`config.mk`:
```
export PLATFORM = ihp-sg13g2
export DESIGN_NAME = matrix_loader10_flat
export DESIGN_NICKNAME = d
export VERILOG_FILES = /design/src/rtl/matrix_loader10_if.sv /design/src/rtl/matrix_loader10.sv /design/src/flat_wrapper.sv
export SDC_FILE = /design/constraint.sdc
export NUM_CORES = 2
export LEC_CHECK = 0
export BUFFER_PORTS_ARGS = -buffer_cell sg13g2_buf_2
export CAP_MARGIN = 20
export CORE_AREA = 20 20 538 541
export DETAILED_ROUTE_END_ITERATION = 6
export DIE_AREA = 0 0 558 561
export GPL_TIMING_DRIVEN = 0
export PLACE_DENSITY = 0.76
export SLEW_MARGIN = 20
export SYNTH_ARGS = -nofsm -noshare
export SYNTH_HDL_FRONTEND = slang
export SYNTH_SLANG_ARGS = --single-unit
```
`constraint.sdc`:
```
create_clock -name clk -period 59.4 [get_ports clk]
set_clock_uncertainty 0.15 [all_clocks]
set_input_delay 5.94 -clock clk [delete_from_list [all_inputs] [get_ports clk]]
set_output_delay 5.94 -clock clk [all_outputs]
set_load 0.005 [all_outputs]
```
`src/rtl/matrix_loader10_if.sv`:
```
// Stream and multiplier-side bus of the 10x10 matrix loader.
// The slave side is the loader; the master side is its environment.
interface matrix_loader10_if #(
  parameter int N = 10,
  parameter int W = 8
);
  logic [W-1:0]     in_data;
  logic             in_valid;
  logic             in_ready;
  logic [N*N*W-1:0] A;
  logic [N*N*W-1:0] B;
  logic             enable_multiplication;
  logic             mult_done;

  modport master (
    output in_data, in_valid, mult_done,
    input  in_ready, A, B, enable_multiplication
  );

  modport slave (
    input  in_data, in_valid, mult_done,
    output in_ready, A, B, enable_multiplication
  );
endinterface

```
`src/rtl/matrix_loader10.sv`:
```
// Byte-serial loader packing A then B row-major, then driving the multiplier
// enable for a fixed window and flagging a missing mult_done.
module matrix_loader10 #(
  parameter int N             = 10,
  parameter int W             = 8,
  parameter int ENABLE_CYCLES = 2
) (
  input  logic              clk,
  input  logic              rst,
  input  logic              clear,
  matrix_loader10_if.slave  bus,
  output logic              frame_done,
  output logic              mult_err,
  output logic [6:0]        elem_idx
);
  localparam int              SLOTS    = N * N;
  localparam logic [6:0]      LAST     = 7'(SLOTS - 1);
  localparam int              CW       = $clog2(ENABLE_CYCLES + 1);
  localparam logic [CW-1:0]   CNT_LAST = CW'(ENABLE_CYCLES - 1);

  typedef enum logic [1:0] {LOAD_A, LOAD_B, COMPUTE, DONE} state_t;

  state_t             state;
  logic [SLOTS*W-1:0] a_q;
  logic [SLOTS*W-1:0] b_q;
  logic               en_q;
  logic               seen;
  logic [CW-1:0]      cnt;
  logic               xfer;

  assign bus.in_ready              = (state == LOAD_A) || (state == LOAD_B);
  assign bus.A                     = a_q;
  assign bus.B                     = b_q;
  assign bus.enable_multiplication = en_q;
  assign xfer                      = bus.in_valid && bus.in_ready;

  always_ff @(posedge clk or posedge rst) begin
    if (rst) begin
      state      <= LOAD_A;
      a_q        <= '0;
      b_q        <= '0;
      elem_idx   <= '0;
      en_q       <= 1'b0;
      frame_done <= 1'b0;
      mult_err   <= 1'b0;
      cnt        <= '0;
      seen       <= 1'b0;
    end else if (clear) begin
      // Operand registers deliberately survive an abort; a dropped byte is lost.
      state      <= LOAD_A;
      elem_idx   <= '0;
      en_q       <= 1'b0;
      frame_done <= 1'b0;
      mult_err   <= 1'b0;
      cnt        <= '0;
      seen       <= 1'b0;
    end else begin
      frame_done <= 1'b0;
      unique case (state)
        LOAD_A, LOAD_B: begin
          if (xfer) begin
            for (int unsigned k = 0; k < SLOTS; k++) begin
              if (elem_idx == 7'(k)) begin
                if (state == LOAD_A) a_q[k*W +: W] <= bus.in_data;
                else                 b_q[k*W +: W] <= bus.in_data;
              end
            end
            if (elem_idx == LAST) begin
              elem_idx <= '0;
              if (state == LOAD_A) begin
                state <= LOAD_B;
              end else begin
                state <= COMPUTE;
                en_q  <= 1'b1;
                cnt   <= '0;
              end
            end else begin
              elem_idx <= elem_idx + 7'd1;
            end
          end
        end
        COMPUTE: begin
          if (bus.mult_done) seen <= 1'b1;
          if (cnt == CNT_LAST) begin
            // frame_done is raised here so it coincides with the DONE cycle.
            en_q       <= 1'b0;
            cnt        <= '0;
            state      <= DONE;
            frame_done <= 1'b1;
            if (!(seen || bus.mult_done)) mult_err <= 1'b1;
          end else begin
            cnt <= cnt + 1'b1;
          end
        end
        DONE: begin
          seen  <= 1'b0;
          state <= LOAD_A;
        end
        default: state <= LOAD_A;
      endcase
    end
  end
endmodule

```
`src/flat_wrapper.sv`:
```
// flat-port wrapper written by rule: the top's interface ports become plain ports
module matrix_loader10_flat 
#(
  parameter int N             = 10,
  parameter int W             = 8,
  parameter int ENABLE_CYCLES = 2
)
  (clk, rst, clear, frame_done, mult_err, elem_idx, bus_in_data, bus_in_valid, bus_mult_done, bus_in_ready, bus_A, bus_B, bus_enable_multiplication);
  matrix_loader10_if #(.N(N), .W(W)) bus_i ();
  input  logic clk;
  input  logic rst;
  input  logic clear;
  output logic frame_done;
  output logic mult_err;
  output logic [6:0] elem_idx;
  input wire logic [$bits(bus_i.in_data)-1:0] bus_in_data;
  input wire logic [$bits(bus_i.in_valid)-1:0] bus_in_valid;
  input wire logic [$bits(bus_i.mult_done)-1:0] bus_mult_done;
  output wire logic [$bits(bus_i.in_ready)-1:0] bus_in_ready;
  output wire logic [$bits(bus_i.A)-1:0] bus_A;
  output wire logic [$bits(bus_i.B)-1:0] bus_B;
  output wire logic [$bits(bus_i.enable_multiplication)-1:0] bus_enable_multiplication;
  assign bus_i.in_data = bus_in_data;
  assign bus_i.in_valid = bus_in_valid;
  assign bus_i.mult_done = bus_mult_done;
  assign bus_in_ready = bus_i.in_ready;
  assign bus_A = bus_i.A;
  assign bus_B = bus_i.B;
  assign bus_enable_multiplication = bus_i.enable_multiplication;
  matrix_loader10 #(.N(N), .W(W), .ENABLE_CYCLES(ENABLE_CYCLES)) u_core (.clk(clk), .rst(rst), .clear(clear), .bus(bus_i), .frame_done(frame_done), .mult_err(mult_err), .elem_idx(elem_idx));
endmodule
```
Word level (Yosys, flattened, before mapping) --
Cells that the tools add are included.
Storage, ports and cells: input port bits 13, bits in registers 1615
Cells by class: bitwise gates (word level) 2, reduce and logical (&&, ||, !) cells 218, add/sub/neg operators 2, eq/ne operators 109, mux-type cells 32
Operator list (number):
- 5-bit AND reduction | 201
- 7-bit == test (second input constant) | 36
- 7-bit by 6-bit == test with 1-bit output (second input constant) | 32
- 7-bit by 5-bit == test with 1-bit output (second input constant) | 16
- 7-bit by 4-bit == test with 1-bit output (second input constant) | 8
- 7-bit by 3-bit == test with 1-bit output (second input constant) | 4
- 7-bit two-way mux | 4
- 2-bit two-way mux | 10
- 7-bit by 2-bit == test with 1-bit output (second input constant) | 2
- 1-bit two-way mux | 14
- 3-bit by 2-bit inequality test with 1-bit output (second input constant) | 3
- 2-bit nonzero test | 4
- 7-bit by 1-bit adder with 7-bit output (second input constant) | 1
- 7-bit by 1-bit == test with 1-bit output (second input constant) | 1
- 7-bit logical NOT | 1
- 3-bit inequality test (second input constant) | 2
- 2-bit one-hot mux with 3 select lines | 1
- 3-bit AND reduction | 2
- 3-bit nonzero test | 2
- 2-bit by 1-bit == test with 1-bit output (second input constant) | 2
- 2-bit == test (second input constant) | 2
- 1-bit one-hot mux with 2 select lines | 2
- 2-bit one-hot mux with 2 select lines | 1
- 2-bit AND reduction | 2
- other kinds (8) | 10

Depth between registers and ports, before layout --
depth after elaboration 6, gate-level depth with buffers 9, depth with buffers taken out 4

Worst setup path after synthesis --
Ideal clock, no wire load.
path kind in2reg, start input clear, end register u_core.a_q[592], in the netlist u_core.bus.A[592], stages 9, setup time 0.122 ns, buffers on the path 5, setup slack 52.239 ns, data arrival time 6.889 ns, cell sequence buf_4 > or2_1 > buf_4 > or4_1 > buf_2 > buf_4 > nor2_1 > buf_4 > mux2_1
On the way: word-level cells in the longest chain between the ends 2
RTL lines:
- start, declared | line flat_wrapper.sv:12 | input logic clear;
- 1-bit NOT (no source line)
- 5-bit AND reduction (no source line)
- end signal, assigned by index | line matrix_loader10.sv:64 | if (state == LOAD_A) a_q[k*W +: W] <= bus.in_data;
- end, declared | line matrix_loader10.sv:24 | logic [SLOTS*W-1:0] a_q;
No other way between the ends. A chain may end at the register's enable or synchronous reset.

==> flow_metrics.env <==
export IMPL_drv_fanout=1
export IMPL_slowest_delay_ns=0.43
export IMPL_r2r_cells=12
export IMPL_nets=6401
export IMPL_hold_slack_ns=0.129
export IMPL_crit_required_ns=59.50
export IMPL_avgSynthCellArea_um2=28.7
export IMPL_cts_hold_buf=0
export IMPL_hpwl_um=316000
export IMPL_vias_per_cell=6.92
export IMPL_layout_common_cells="buf_2 (1747), dfrbpq_1 (1615), mux2_1 (1601), buf_1 (693), buf_16 (264)"
export IMPL_drtIter0Drc=2935
export IMPL_grt_overflow_total=0
export IMPL_path_delay_family="buffers and inverters"
export IMPL_track_usage=0.153
export IMPL_setup_viol=0
export IMPL_die_y_um=561
export IMPL_fin_tns_setup_ns=0
export IMPL_grt_pass1_wl_um=505000
export IMPL_status="finished, violations left"
export IMPL_clk_pin_slew_ns=0.03
export IMPL_hold_viol=0
export IMPL_clock_path_buffers=4
export IMPL_io_pins=1624
export IMPL_cp_num_buf_inv=9
export IMPL_wl_per_cell_um=61.0
export IMPL_die_w_um=558
export IMPL_ys_warn_count=1
export IMPL_antenna_found_initial=12
export IMPL_postCtsSetupBuffers=0
export IMPL_std_cell_rows=137
export IMPL_syn_nets=4048
export IMPL_slew_headroom=0.689
export IMPL_dpl_cell_area_um2=134000
export IMPL_min_period_over_period=0.132
export IMPL_dr_pass1_iters=4
export IMPL_yosysTopAreaCell="dfrbpq_1"
export IMPL_arrival_ns=7.96
export IMPL_root_buffer="buf_16"
export IMPL_rsz0062_at_grt="false"
export IMPL_clock_sinks=1615
export IMPL_critical_path_class="input pin to async pin"
export IMPL_final_common_cell="buf_2"
export IMPL_synth_cell_types=29
export IMPL_worstPathCellList="buf_2, inv_1, buf_1, buf_1, buf_1, buf_1, buf_1, buf_1, buf_1"
export IMPL_fmax_mhz=127
export IMPL_syn_inst=4035
export IMPL_cp_depth=9
export IMPL_whs_path_depth=2
export IMPL_first_global_vias=45581
export IMPL_die_area_um2=313000
export IMPL_dp_cells=6134
export IMPL_vias=44361
export IMPL_synth_area_leaders="dfrbpq_1 (68%), mux2_1 (25%), buf_4 (1.6%), buf_1 (1.3%), buf_2 (1.0%)"
export IMPL_initial_utilization=0.432
export IMPL_p_per_area_nw_per_um2=17.7
export IMPL_htreeDepth=5
export IMPL_routed_wl_um=391000
export IMPL_violations="fanout limit"
export IMPL_netlist_area_leader_share=0.683
export IMPL_insertion_delay_ns=0.46
export IMPL_port_buffers=1614
export IMPL_ir_drop_uv=263
export IMPL_postCtsResizedCells=0
export IMPL_power_mw=2.59
export IMPL_synth_seq_cells=1615
export IMPL_drive_gt1_frac=0.338
export IMPL_grt_max_degree=17
export IMPL_drv_slew=0
export IMPL_cts_made_buffers=252
export IMPL_ys_seq_area_frac=0.683
export IMPL_area_growth_pct=26.1
export IMPL_ant_nets=0
export IMPL_final_area_um2=146000
export IMPL_route_detailed_drc=0
export IMPL_endpoint_kind="async pin"
export IMPL_netlist_area_um2=116000
export IMPL_hp_class="flip-flop to flip-flop"
export IMPL_period_needed_ns=7.86
export IMPL_path_max_fanout=8
export IMPL_stdcell_count=6407
export IMPL_crit_top_cell="buf_1"
export IMPL_leakagePower_nw=8930
export IMPL_nWellTaps=0
export IMPL_worst_pin_slew_ns=0.781
export IMPL_core_area_um2=268000
export IMPL_crit_path_start_kind="input pin"
export IMPL_cts_tree="built"
export IMPL_drv_cap=0
export IMPL_gp_congestion=0.632
export IMPL_cp_slowest_cell="buf_1"
Yosys cell counts:
master and instances:
nand4_1 2, a21o_1 1, xnor2_1 3, or4_1 1
or3_1 2, or2_1 5, buf_8 10, nor2b_1 9
a21oi_1 11, a22oi_1 1, nand2_1 123, nand2_2 11
buf_2 133, nor3_1 39, buf_1 208, mux2_1 1601
nor4_2 4, xor2_1 2, inv_1 8, buf_4 126
o21ai_1 8, nand3_1 27, nor3_2 1, and2_1 13
nor4_1 4, nand3b_1 5, nor2_1 48, dfrbpq_1 1615
nand2b_1 14
registers in the layout, summed over array words and instances, names as in the netlist:
| name | flops |
|---|---|
| u_core.bus.enable_multiplication | 1 |
| u_core.seen | 1 |
| u_core.bus.A | 800 |
| u_core.elem_idx | 7 |
| u_core.frame_done | 1 |
| u_core.cnt | 2 |
| u_core.state | 2 |
| u_core.bus.B | 800 |
| u_core.mult_err | 1 |
layout make-up:
cell class                      instances  area (um^2)
Antenna cell                            7         38.1
Buffer                                477         4780
Clock buffer                          264        12000
Clock inverter                          2         14.5
Fill cell                           12992       122000
Inverter                                8         43.5
Multi-Input combinational cell       1935        31900
Sequential cell                      1615        79100
Timing Repair Buffer                 2099        18200
power by group:
part	internal (mW)	switching (mW)
sequential	1.50	0.00897
clock	0.646	0.338
combinational	0.0279	0.0582
total	2.17	0.405
final timing paths:
path / from / end / slack, ns
setup / recovery: rst / u_core.bus.A[449] / 51.54
hold / removal: u_core.cnt[1] / u_core.cnt[1] / 0.13
setup reg to reg: u_core.elem_idx[3] / u_core.bus.B[403] / 56.83
hold reg to reg: u_core.cnt[1] / u_core.cnt[1] / 0.13
max in group clk: bus_in_valid / u_core.bus.A[457] / 51.71
min in group asynchronous: rst / u_core.bus.B[337] / 6.25
per-stage QoR:
step	utilization	worst slack, ns
floorplan	-	26.10
global placement	0.487	16.08
detailed placement	0.500	51.02
CTS	0.545	51.61
global route	0.545	51.52
finish	0.545	51.54
worst register-to-register path, stage by stage, from the launching register on:
cell	delay [ns]
dfrbpq_1	0.18
buf_4	0.08
buf_1	0.16
nor2_1	0.10
buf_4	0.11
buf_1	0.18
and2_1	0.22
buf_2	0.13
buf_4	0.14
buf_1	0.44
nand2_1	0.12
buf_2	0.23
mux2_1	0.19
cells by family after synthesis:
group	synth area share
compound gates	0.00169
buf+inv	0.0416
mux	0.251
flops	0.683
simple gates	0.0225
xor+xnor	0.000626
metal layers:
metal   wire length [um]  global-route usage
Metal2            192000               0.356
Metal3            183000               0.259
Metal4             14700             0.00785
Metal5               508            0.000419
(Power assumes the default switching activity.)
